<file path="src/rtl/memory_access_arbiter.sv">
`default_nettype none
// ============================================================================
// memory_access_arbiter : round-robin sharing of a 4 x 8-bit byte store
// between two requesters, sequencing writes as SETUP/STORE/HOLD pulses.
// Revision 1.0
// ============================================================================
module memory_access_arbiter #(
  parameter int DATA_W      = 8,
  parameter int ADDR_W      = 2,
  parameter int HOLD_CYCLES = 1
) (
  input  logic              clk_i,
  input  logic              reset_i,
  input  logic              req0_valid_i,
  input  logic              req0_write_i,
  input  logic [ADDR_W-1:0] req0_addr_i,
  input  logic [DATA_W-1:0] req0_wdata_i,
  output logic              req0_ready_o,
  output logic              req0_rvalid_o,
  output logic [DATA_W-1:0] req0_rdata_o,
  input  logic              req1_valid_i,
  input  logic              req1_write_i,
  input  logic [ADDR_W-1:0] req1_addr_i,
  input  logic [DATA_W-1:0] req1_wdata_i,
  output logic              req1_ready_o,
  output logic              req1_rvalid_o,
  output logic [DATA_W-1:0] req1_rdata_o,
  output logic [ADDR_W-1:0] mem_addr_o,
  output logic [DATA_W-1:0] mem_data_o,
  output logic              mem_store_o,
  input  logic [DATA_W-1:0] mem_q_i,
  output logic              busy_o,
  output logic [7:0]        wr_count_o
);

  localparam int HOLD_W = (HOLD_CYCLES < 1) ? 1 : $clog2(HOLD_CYCLES + 1);
  localparam logic [HOLD_W-1:0] HOLD_LOAD = HOLD_W'(HOLD_CYCLES);
  localparam logic [HOLD_W-1:0] HOLD_LAST = HOLD_W'(1);

  localparam logic [2:0] S_IDLE  = 3'd0;
  localparam logic [2:0] S_SETUP = 3'd1;
  localparam logic [2:0] S_STORE = 3'd2;
  localparam logic [2:0] S_HOLD  = 3'd3;
  localparam logic [2:0] S_READ  = 3'd4;

  logic [2:0]        state_q,     state_d;
  logic              rr_ptr_q,    rr_ptr_d;
  logic              port_q,      port_d;
  logic [HOLD_W-1:0] hold_cnt_q,  hold_cnt_d;
  logic [ADDR_W-1:0] mem_addr_q,  mem_addr_d;
  logic [DATA_W-1:0] mem_data_q,  mem_data_d;
  logic              mem_store_q, mem_store_d;
  logic [DATA_W-1:0] rdata0_q,    rdata0_d;
  logic [DATA_W-1:0] rdata1_q,    rdata1_d;
  logic              rvalid0_q,   rvalid0_d;
  logic              rvalid1_q,   rvalid1_d;
  logic [7:0]        wr_count_q,  wr_count_d;

  logic w_idle;
  logic w_gnt0;
  logic w_gnt1;

  // A lone requester always wins; on contention the pointer decides.
  assign w_idle = (state_q == S_IDLE);
  assign w_gnt0 = req0_valid_i & (~req1_valid_i | ~rr_ptr_q);
  assign w_gnt1 = req1_valid_i & (~req0_valid_i |  rr_ptr_q);

  assign req0_ready_o  = w_idle & w_gnt0;
  assign req1_ready_o  = w_idle & w_gnt1;
  assign req0_rvalid_o = rvalid0_q;
  assign req1_rvalid_o = rvalid1_q;
  assign req0_rdata_o  = rdata0_q;
  assign req1_rdata_o  = rdata1_q;
  assign mem_addr_o    = mem_addr_q;
  assign mem_data_o    = mem_data_q;
  assign mem_store_o   = mem_store_q;
  assign busy_o        = ~w_idle;
  assign wr_count_o    = wr_count_q;

  always_comb begin
    state_d     = state_q;
    rr_ptr_d    = rr_ptr_q;
    port_d      = port_q;
    hold_cnt_d  = hold_cnt_q;
    mem_addr_d  = mem_addr_q;
    mem_data_d  = mem_data_q;
    mem_store_d = 1'b0;
    rdata0_d    = rdata0_q;
    rdata1_d    = rdata1_q;
    rvalid0_d   = 1'b0;
    rvalid1_d   = 1'b0;
    wr_count_d  = wr_count_q;

    case (state_q)
      S_IDLE: begin
        if (w_gnt0 || w_gnt1) begin
          port_d     = w_gnt1;
          rr_ptr_d   = ~w_gnt1;
          mem_addr_d = w_gnt1 ? req1_addr_i : req0_addr_i;
          if (w_gnt1 ? req1_write_i : req0_write_i) begin
            mem_data_d = w_gnt1 ? req1_wdata_i : req0_wdata_i;
            state_d    = S_SETUP;
          end else begin
            state_d    = S_READ;
          end
        end
      end
      S_SETUP: begin
        mem_store_d = 1'b1;
        state_d     = S_STORE;
      end
      S_STORE: begin
        wr_count_d = wr_count_q + 8'd1;
        hold_cnt_d = HOLD_LOAD;
        state_d    = S_HOLD;
      end
      S_HOLD: begin
        if (hold_cnt_q <= HOLD_LAST) begin
          state_d = S_IDLE;
        end else begin
          hold_cnt_d = hold_cnt_q - HOLD_LAST;
        end
      end
      S_READ: begin
        if (port_q) begin
          rdata1_d  = mem_q_i;
          rvalid1_d = 1'b1;
        end else begin
          rdata0_d  = mem_q_i;
          rvalid0_d = 1'b1;
        end
        state_d = S_IDLE;
      end
      default: state_d = S_IDLE;
    endcase
  end

  always_ff @(posedge clk_i) begin
    if (reset_i) begin
      state_q     <= S_IDLE;
      rr_ptr_q    <= 1'b0;
      port_q      <= 1'b0;
      hold_cnt_q  <= '0;
      mem_addr_q  <= '0;
      mem_data_q  <= '0;
      mem_store_q <= 1'b0;
      rdata0_q    <= '0;
      rdata1_q    <= '0;
      rvalid0_q   <= 1'b0;
      rvalid1_q   <= 1'b0;
      wr_count_q  <= 8'd0;
    end else begin
      state_q     <= state_d;
      rr_ptr_q    <= rr_ptr_d;
      port_q      <= port_d;
      hold_cnt_q  <= hold_cnt_d;
      mem_addr_q  <= mem_addr_d;
      mem_data_q  <= mem_data_d;
      mem_store_q <= mem_store_d;
      rdata0_q    <= rdata0_d;
      rdata1_q    <= rdata1_d;
      rvalid0_q   <= rvalid0_d;
      rvalid1_q   <= rvalid1_d;
      wr_count_q  <= wr_count_d;
    end
  end

endmodule
`default_nettype wire

</file>
<file path="config.mk">
export PLATFORM = ihp-sg13g2
export DESIGN_NAME = memory_access_arbiter
export DESIGN_NICKNAME = d
export VERILOG_FILES = /design/src/rtl/memory_access_arbiter.sv
export SDC_FILE = /design/constraint.sdc
export NUM_CORES = 1
export LEC_CHECK = 0
export BUFFER_PORTS_ARGS = -buffer_cell sg13g2_buf_4
export CAP_MARGIN = 40
export CORE_MARGIN = 24
export CORE_UTILIZATION = 35
export DETAILED_ROUTE_END_ITERATION = 12
export PLACE_DENSITY = 0.58
export SYNTH_ARGS = -nofsm -noshare
export SYNTH_HDL_FRONTEND = slang
export SYNTH_SLANG_ARGS = --single-unit
</file>
<file path="constraint.sdc">
create_clock -name clk_i -period 1.41 [get_ports clk_i]
set_clock_uncertainty 0.15 [all_clocks]
set_input_delay 0.0705 -clock clk_i [delete_from_list [all_inputs] [get_ports clk_i]]
set_output_delay 0.0705 -clock clk_i [all_outputs]
set_load 0.05 [all_outputs]
</file>
==> flow_summary.yaml, run 1 <==
cells_and_area:
  drive_gt1_frac: 0.247
  final_area_mm2: 0.00580
  fillers: 573
  nets: 414
  area_growth_pct: 53.8
  antenna_cells: 0
global_routing:
  grt_pass1_wl_um: 13600
  grt_pass1_vias: 2054
  antenna_found_initial: 0
  grt_usage: 0.0527
  grt_max_degree: 9
  gr-total-overflow: 0
sta:
  rsz0062_at_grt: "false"
  hold_violations: 0
  min_period_ns: 1.37
  post-route-period-util: 0.972
  max_freq_mhz: 730
  setup_viol: 0
  maxSlewViolCount: 0
  whs_ns: 0.00464
  timing.slew.headroom: 0.880
  tightest_slew_ns: 0.300
  drv_fanout: 0
  final.setup.tns_ns: 0
place:
  port_buffers: 73
  place_area_mm2: 0.00514
  dp_hpwl_um: 6790
  globalplace.congestion: 0.501
power_and_ir_drop:
  total_power_mw: 2.85
  ir_drop_mv: 7.90
  p_per_area_mw_per_mm2: 491
  p_leak_nw: 312
synth:
  synth_simple_gate_area_share: 0.227
  postSynthCellCount: 220
  synth_top_area_share: 0.546
  synth-seq-area-share: 0.546
  synthTopCellsByArea: "dfrbpq_1, nor2_1, a21oi_1, nand2b_1, mux2_1"
  yosysMostFrequentCell: "dfrbpq_1"
  muxShareOfSynthArea: 0.0385
  ys_seq_elements: 42
  synth-main-ff-cell: "dfrbpq_1"
  synth_comb_area_leader: "simple AND/OR/NAND/NOR gates"
  synth_top_cell_by_area: "dfrbpq_1"
  netlist_area_mm2: 0.00377
  synthXorXnorAreaFrac: 0.0269
  ys_warn_count: 1
  syn_area_per_cell_um2: 17.1
  synth-compound-area-share: 0.104
  post_synth_most_frequent_cells: "dfrbpq_1, nor2_1, a21oi_1, nand2_1, nand2b_1"
  synth.distinct_cells: 31
routing:
  first_pass_iters: 4
  via_per_inst: 4.88
  route.vias.total: 1873
  wl_um: 8710
  post-route-drc-count: 0
  routedWlPerCell_um: 22.7
  antenna_left: 0
  drtIter0Drc: 113
floorplan:
  start_util: 0.370
  boundaryPins: 74
  die_area_mm2: 0.0230
  die_h_um: 152
  rows: 26
  die_x_um: 152
  tap-cell-count: 0
  coreArea_mm2: 0.0102
status:
  outcome: "finished clean"
critical_path:
  crit_path_top_delay_cell: "dlygate4sd3_1"
  timing.critical_path.arrival_ns: 1.30
  end_kind: "flip-flop"
  path_delay_family: "buffers and inverters"
  cp_max_fo: 7
  crit_top_cell: "dlygate4sd3_1"
  startpoint_type: "input pin"
  r2r_slack_ns: 0.09
  crit_type: "input pin to flip-flop"
  required_ns: 1.34
  cp.buffers_inverters: 4
  crit_chain: "dlygate4sd3_1, buf_4, inv_1, nor2_2, a221oi_1, dlygate4sd3_1, nor4_1"
  critPathMaxStageDelay_ns: 0.39
cts:
  cts_tree: "built"
  cts-root-buf: "buf_4"
  insertion_delay_ns: 0.22
  clockBufferDepth: 2
  cts-htree-levels: 3
  cts_buffers: 9
  cts.sinks: 42
  clk_transition_reported_paths_ns: 0.04
min_path:
  hp-class: "input pin to flip-flop"
flow_run:
  maxCapViolCount: 0
registers in the layout, indices dropped and copies added, names as in the netlist:
name	cells
wr_count_o	8
req0_rdata_o	8
rr_ptr_q	1
port_q	1
state_q	3
mem_data_o	8
req0_rvalid_o	1
mem_addr_o	2
mem_store_o	1
req1_rdata_o	8
req1_rvalid_o	1
per-stage QoR:
| step | cells | setup WS (ns) | utilization |
|---|---|---|---|
| final | 384 | 0.0393 | 0.569 |
| after global routing | 384 | 0.00590 | 0.569 |
| after CTS | 382 | 0.000835 | 0.565 |
| after detailed placement | 339 | 0.0704 | 0.504 |
| after global placement | 339 | 0.130 | 0.504 |
| after floorplan | 261 | 0.123 | - |
per-layer routing:
metal	part of all wire	wire length (um)	track usage
Metal4	0.0087	76	0
Metal5	0	0	0
Metal2	0.61	5340	0.144
Metal3	0.38	3290	0.0746
final cells by class:
cell class	instances	area, um^2	share of cell area
clock buffers	9	131	0.0225
clock inverters	6	32.7	0.00563
inverters	17	94.3	0.0163
multi-input cells	148	1500	0.259
flip-flops and latches	42	2060	0.355
tie cells	42	305	0.0526
repair buffers	120	1680	0.289
cells by family (layout without fill, tap and decap cells):
group / after synthesis / in the layout
AO/OA/AOI/OAI: 37 / 37
XOR/XNOR: 7 / 7
buffers and inverters: 29 / 152
flip-flops: 42 / 42
multiplexers: 8 / 8
other: 1 / 42
AND/OR/NAND/NOR: 96 / 96
tightest hold or removal path, stage by stage:
cell and delay [ns]:
buf_4 0.06, nor2_1 0.05, mux2_1 0.10, a221oi_1 0.06
power by group:
part	switching (mW)	internal [mW]
clock	0.268	0.247
combinational	0.313	0.266
sequential	0.0375	1.72
total	0.618	2.23
what timing repair did:
item,4_1_cts,5_1_grt
hold buffers,28,1
hold endpoints to repair,29,1
setup endpoints to repair,0,10
setup buffers,0,1
resized for setup,0,3
cell usage in the layout (no fill, tap or decap), drive strengths merged, types with 2 or more instances in the layout:
cell type / n
a21oi: 21
a221oi: 9
and2: 3
and3: 3
buf: 100
dfrbpq: 42
dlygate4sd3: 29
inv: 23
mux2: 8
nand2: 20
nand2b: 17
nand3: 3
nand4: 4
nor2: 29
nor2b: 3
nor3: 6
nor4: 5
o21ai: 6
or3: 2
tiehi: 42
xnor2: 2
xor2: 5
final timing paths:
kind,cells past startpoint,startpoint,endpoint
max,7,req1_valid_i,state_q[0]
min,4,req0_wdata_i[2],mem_data_o[2]
max reg2reg,5,state_q[2],rr_ptr_q
min reg2reg,2,mem_data_o[3],mem_data_o[3]
Note: power is estimated with default switching activity, not from simulation.
==> inputs of run 2 (changes only) <==
==> constraint.sdc (replaced) <==
create_clock -name clk_i -period 1.41 [get_ports clk_i]
set_clock_uncertainty 0.15 [all_clocks]
set_input_delay 0.0705 -clock clk_i [delete_from_list [all_inputs] [get_ports clk_i]]
set_output_delay 0.0705 -clock clk_i [all_outputs]
set_load 0.1 [all_outputs]
==> run 2 against run 1 <==
  * Maximum frequency up 3.2%
  * Worst setup slack better by 0.043 ns
  * First-iteration DRC count down 32%
  * Non-clock buffer count up 3
  * Worst hold slack better by 0.0058 ns
  * Clock power up 4.1%
  * Combinational power up 26%
  * Largest power group unchanged
==> flow_summary.yaml, run 2 (synthesized netlist as in run 1, its figures left out) <==
status:
  outcome: "finished clean"
floorplan:
  rows: 26
  boundaryPins: 74
  start_util: 0.370
  die_area_mm2: 0.0230
  tap-cell-count: 0
  die_h_um: 152
  die_x_um: 152
  coreArea_mm2: 0.0102
flow_run:
  maxCapViolCount: 0
routing:
  drtIter0Drc: 77
  via_per_inst: 4.91
  dr_wl_metal4_um: 78
  post-route-drc-count: 0
  antenna_left: 0
  first_pass_iters: 4
  wl_um: 8700
  drt-metal2-wl_um: 4040
  routedWlPerCell_um: 22.4
  route.vias.total: 1904
  wl_metal3_um: 4590
global_routing:
  antenna_found_initial: 0
  grt_pass1_wl_um: 13400
  grt_pass1_vias: 2036
  gr-total-overflow: 0
  grt_max_degree: 9
  grt_usage: 0.0517
power_and_ir_drop:
  p_per_area_mw_per_mm2: 515
  clkPwrFrac: 0.177
  p_int_mw: 2.24
  pwr-share-seq: 0.582
  p_leak_nw: 313
  pwr-share-comb: 0.240
  netSwitchingPower_mw: 0.776
  switching_share: 0.257
  total_power_mw: 3.02
  ir_drop_mv: 3.49
cells_and_area:
  drive_gt1_frac: 0.255
  final_area_mm2: 0.00586
  final_core_util: 0.575
  nets: 417
  multi_input_area_mm2: 0.00150
  ff_latch_area_mm2: 0.00207
  antenna_cells: 0
  layout_common_cells: "buf_4, tiehi, dfrbpq_1"
  final_cells: 388
  area_growth_pct: 55.4
  layout_commonest_cell: "buf_4"
  fillers: 550
sta:
  max_freq_mhz: 753
  rsz0062_at_grt: "true"
  drv_fanout: 0
  maxSlewViolCount: 0
  final.setup.tns_ns: 0
  setup_ws_ns: 0.0820
  tightest_slew_ns: 0.280
  post-route-period-util: 0.942
  setup_viol: 0
  timing.slew.headroom: 0.888
  hold_violations: 0
  whs_ns: 0.0104
  min_period_ns: 1.33
cts:
  insertion_delay_ns: 0.23
  cts_buffers: 9
  clk_transition_reported_paths_ns: 0.04
  cts.sinks: 42
  cts-root-buf: "buf_4"
  cts_tree: "built"
  cts-htree-levels: 3
  clockBufferDepth: 2
min_path:
  hp-start: "req0_wdata_i[3]"
  hp-class: "input pin to flip-flop"
  hold_path_end: "mem_data_o[3]"
  hold_path_depth: 4
critical_path:
  rr_endpoint: "port_q"
  end_kind: "flip-flop"
  startpoint_type: "flip-flop"
  crit_type: "flip-flop to flip-flop"
  required_ns: 1.37
  timing.critical_path.arrival_ns: 1.29
  crit-reg2reg-launch: "state_q[2]"
  cp_max_fo: 6
  r2r_slack_ns: 0.08
  reg2reg_depth: 6
place:
  place_area_mm2: 0.00515
  globalplace.congestion: 0.542
  port_buffers: 73
  dp_cells: 339
  dpl_worst_slack_ns: 0.0917
  dp_hpwl_um: 6800
==> run 2: cell count changes in the layout (fill, tap and decap cells not counted) <==
cell and change:
dfrbpq_1 -5, nor2b_1 +1, dfrbpq_2 +5, nor2b_2 -1, dlygate4sd3_1 +3, buf_1 +1
==> run 2: critical path, stage by stage (launching register included) <==
cell	delay [ns]
dfrbpq_1	0.23
nor3_2	0.13
buf_2	0.12
o21ai_1	0.08
a22oi_1	0.10
nor2_1	0.04
dlygate4sd3_1	0.37
==> run 2: layer usage <==
| layer | vias to the layer above | part of all wire | track usage |
|---|---|---|---|
| Metal1 | 1060 | - | - |
| Metal2 | 830 | 0.46 | 0.110 |
| Metal3 | 14 | 0.53 | 0.0971 |
| Metal4 | 0 | 0.0090 | 0 |
| Metal5 | - | 0 | 0 |
==> run 2: area by class of cell <==
cell class	instances	area share
Sequential cell	42	0.353
Timing Repair Buffer	123	0.294
Clock inverter	6	0.00557
Tie cell	42	0.0520
Multi-Input combinational cell	148	0.255
Inverter	17	0.0161
Clock buffer	10	0.0235
==> run 2: how the worst max path moves through the flow <==
stage,startpoint,end,slack [ns]
3_3_place_gp,state_q[0],mem_data_o[2],0.13
2_1_floorplan,wr_count_o[0],wr_count_o[7],0.05
3_5_place_dp,state_q[0],mem_data_o[4],0.09
4_1_cts,state_q[0],port_q,0.03
5_1_grt,state_q[0],port_q,-0.004
6_report,state_q[2],port_q,0.08
==> run 2: power by group through the flow <==
stage | Combinational [mW] | Sequential (mW) | Clock, mW
3_3_place_gp | 0.662 | 1.78 | 0
4_1_cts | 0.724 | 1.76 | 0.564
3_5_place_dp | 0.661 | 1.78 | 0
6_report | 0.726 | 1.76 | 0.536
5_1_grt | 0.774 | 1.76 | 0.613
2_1_floorplan | 0.257 | 1.98 | 0
==> run 2: what timing repair did <==
action                                  4_1_cts  5_1_grt
endpoints found under the setup margin        0       10
setup buffers                                 0        1
hold buffers                                 32        0
resized for setup                             0        3
hold endpoints to repair                     35        0
==> inputs of run 3 (changes only) <==
--- a/config.mk
+++ b/config.mk
@@ -11,6 +11,7 @@
 export CORE_UTILIZATION = 35
 export DETAILED_ROUTE_END_ITERATION = 12
 export PLACE_DENSITY = 0.58
+export REMOVE_ABC_BUFFERS = 1
 export SYNTH_ARGS = -nofsm -noshare
 export SYNTH_HDL_FRONTEND = slang
 export SYNTH_SLANG_ARGS = --single-unit
==> run 3 against run 2 <==
  * Core utilization up 0.12 points
  * Power about the same
  * Combinational power up 0.6%
  * First-iteration DRC count down 2.6%
  * Die area unchanged
  * Final cell count up 0.52%
  * Design area up 0.22%
  * Maximum frequency down 0.66%
  * Worst setup slack worse by 0.0088 ns
  * Critical path depth unchanged
==> flow_summary.yaml, run 3 (synthesized netlist as in run 1, its figures left out) <==
critical_path:
  required_ns: 1.38
  startpoint_type: "flip-flop"
  crit_chain: "nor3_2, inv_2, a21oi_2, and3_1, dlygate4sd3_1, nor3_1"
  crit_type: "flip-flop to flip-flop"
  critPathMaxStageDelay_ns: 0.36
  crit_path_top_delay_cell: "dlygate4sd3_1"
  cp_max_fo: 7
  end_kind: "flip-flop"
  timing.critical_path.arrival_ns: 1.31
cells_and_area:
  layout_commonest_cell: "buf_4"
  layout_common_cells: "buf_4, tiehi, dfrbpq_1"
  drive_gt1_frac: 0.238
  ff_latch_area_mm2: 0.00206
  multi_input_area_mm2: 0.00150
  antenna_cells: 0
  nets: 420
  final_core_util: 0.576
  area_growth_pct: 55.8
  final_area_mm2: 0.00587
  fillers: 568
floorplan:
  boundaryPins: 74
  tap-cell-count: 0
  die_x_um: 152
  die_area_mm2: 0.0230
  start_util: 0.370
  coreArea_mm2: 0.0102
  die_h_um: 152
  rows: 26
sta:
  drv_fanout: 0
  post-route-period-util: 0.948
  whs_ns: 0.0117
  tightest_slew_ns: 0.283
  setup_viol: 0
  maxSlewViolCount: 0
  hold_violations: 0
  timing.slew.headroom: 0.887
  min_period_ns: 1.34
  final.setup.tns_ns: 0
  max_freq_mhz: 748
  rsz0062_at_grt: "false"
global_routing:
  grt_pass1_vias: 2043
  antenna_found_initial: 0
  grt_max_degree: 9
  grt_usage: 0.0537
  grt_pass1_wl_um: 13700
  gr-total-overflow: 0
power_and_ir_drop:
  p_per_area_mw_per_mm2: 514
  ir_drop_mv: 14.0
  total_power_mw: 3.02
  p_leak_nw: 310
routing:
  wl_um: 8850
  routedWlPerCell_um: 22.7
  via_per_inst: 4.88
  first_pass_iters: 4
  drtIter0Drc: 75
  post-route-drc-count: 0
  route.vias.total: 1903
  antenna_left: 0
status:
  outcome: "finished clean"
place:
  globalplace.congestion: 0.534
  port_buffers: 73
  place_area_mm2: 0.00515
  dp_hpwl_um: 6860
cts:
  clk_transition_reported_paths_ns: 0.05
  insertion_delay_ns: 0.23
  cts.sinks: 42
  cts_buffers: 9
  cts-htree-levels: 3
  clockBufferDepth: 2
  cts_tree: "built"
  cts-root-buf: "buf_4"
flow_run:
  maxCapViolCount: 0
min_path:
  hp-class: "input pin to flip-flop"
==> run 3: cell types whose count changed in the layout (fill, tap and decap cells not counted), sizes merged <==
| cell | previous run | this run |
|---|---|---|
| buf | 101 | 102 |
| dlygate4sd3 | 32 | 33 |
==> run 3: report_power, final <==
part | internal, mW | switching [mW]
clock | 0.247 | 0.286
sequential | 1.71 | 0.0425
combinational | 0.275 | 0.455
total | 2.24 | 0.784
==> run 3: area by class of cell <==
type,instances,share of cell area
Clock buffer,9,0.0222
Timing Repair Buffer,126,0.299
Sequential cell,42,0.351
Multi-Input combinational cell,148,0.255
Tie cell,42,0.0519
Clock inverter,6,0.00556
Inverter,17,0.0161
==> run 3: repair_timing <==
action / in CTS / in global routing
setup buffers: 0 / 1
resized for setup: 0 / 2
hold buffers: 33 / 0
hold endpoints to repair: 34 / 0
setup endpoints to repair: 0 / 9
==> run 3: path summary, 6_finish.rpt <==
| path | end | start | cells past startpoint | slack (ns) |
|---|---|---|---|---|
| worst max register to register | mem_addr_o[0] | state_q[1] | 6 | 0.07 |
| worst max-delay path | mem_addr_o[0] | state_q[1] | 6 | 0.07 |
| worst min register to register | mem_data_o[2] | mem_data_o[2] | 2 | 0.16 |
| worst min-delay path | mem_data_o[3] | req1_wdata_i[3] | 4 | 0.01 |
==> run 3: routing by layer <==
metal | GRT usage | wire length [um] | up-vias
Metal5 | 0 | 0 | -
Metal2 | 0.128 | 4590 | 833
Metal4 | 0 | 13 | 0
Metal1 | - | - | 1066
Metal3 | 0.0908 | 4250 | 4
==> run 3: worst max-delay path, delay by kind of cell, from the launching register on <==
kind	cells	cell delay, ns
and+or+nand+nor	3	0.28
AOI/OAI and AO/OA	1	0.09
DFF	1	0.27
buffers and inverters	2	0.43
==> run 3: stage by stage <==
| step | setup slack (ns) | instances |
|---|---|---|
| 6_report | 0.0732 | 390 |
| 5_1_grt | 0.00216 | 390 |
| 4_1_cts | 0.0200 | 389 |
| 3_5_place_dp | 0.110 | 341 |
| 3_3_place_gp | 0.172 | 341 |
| 2_1_floorplan | -0.125 | 249 |
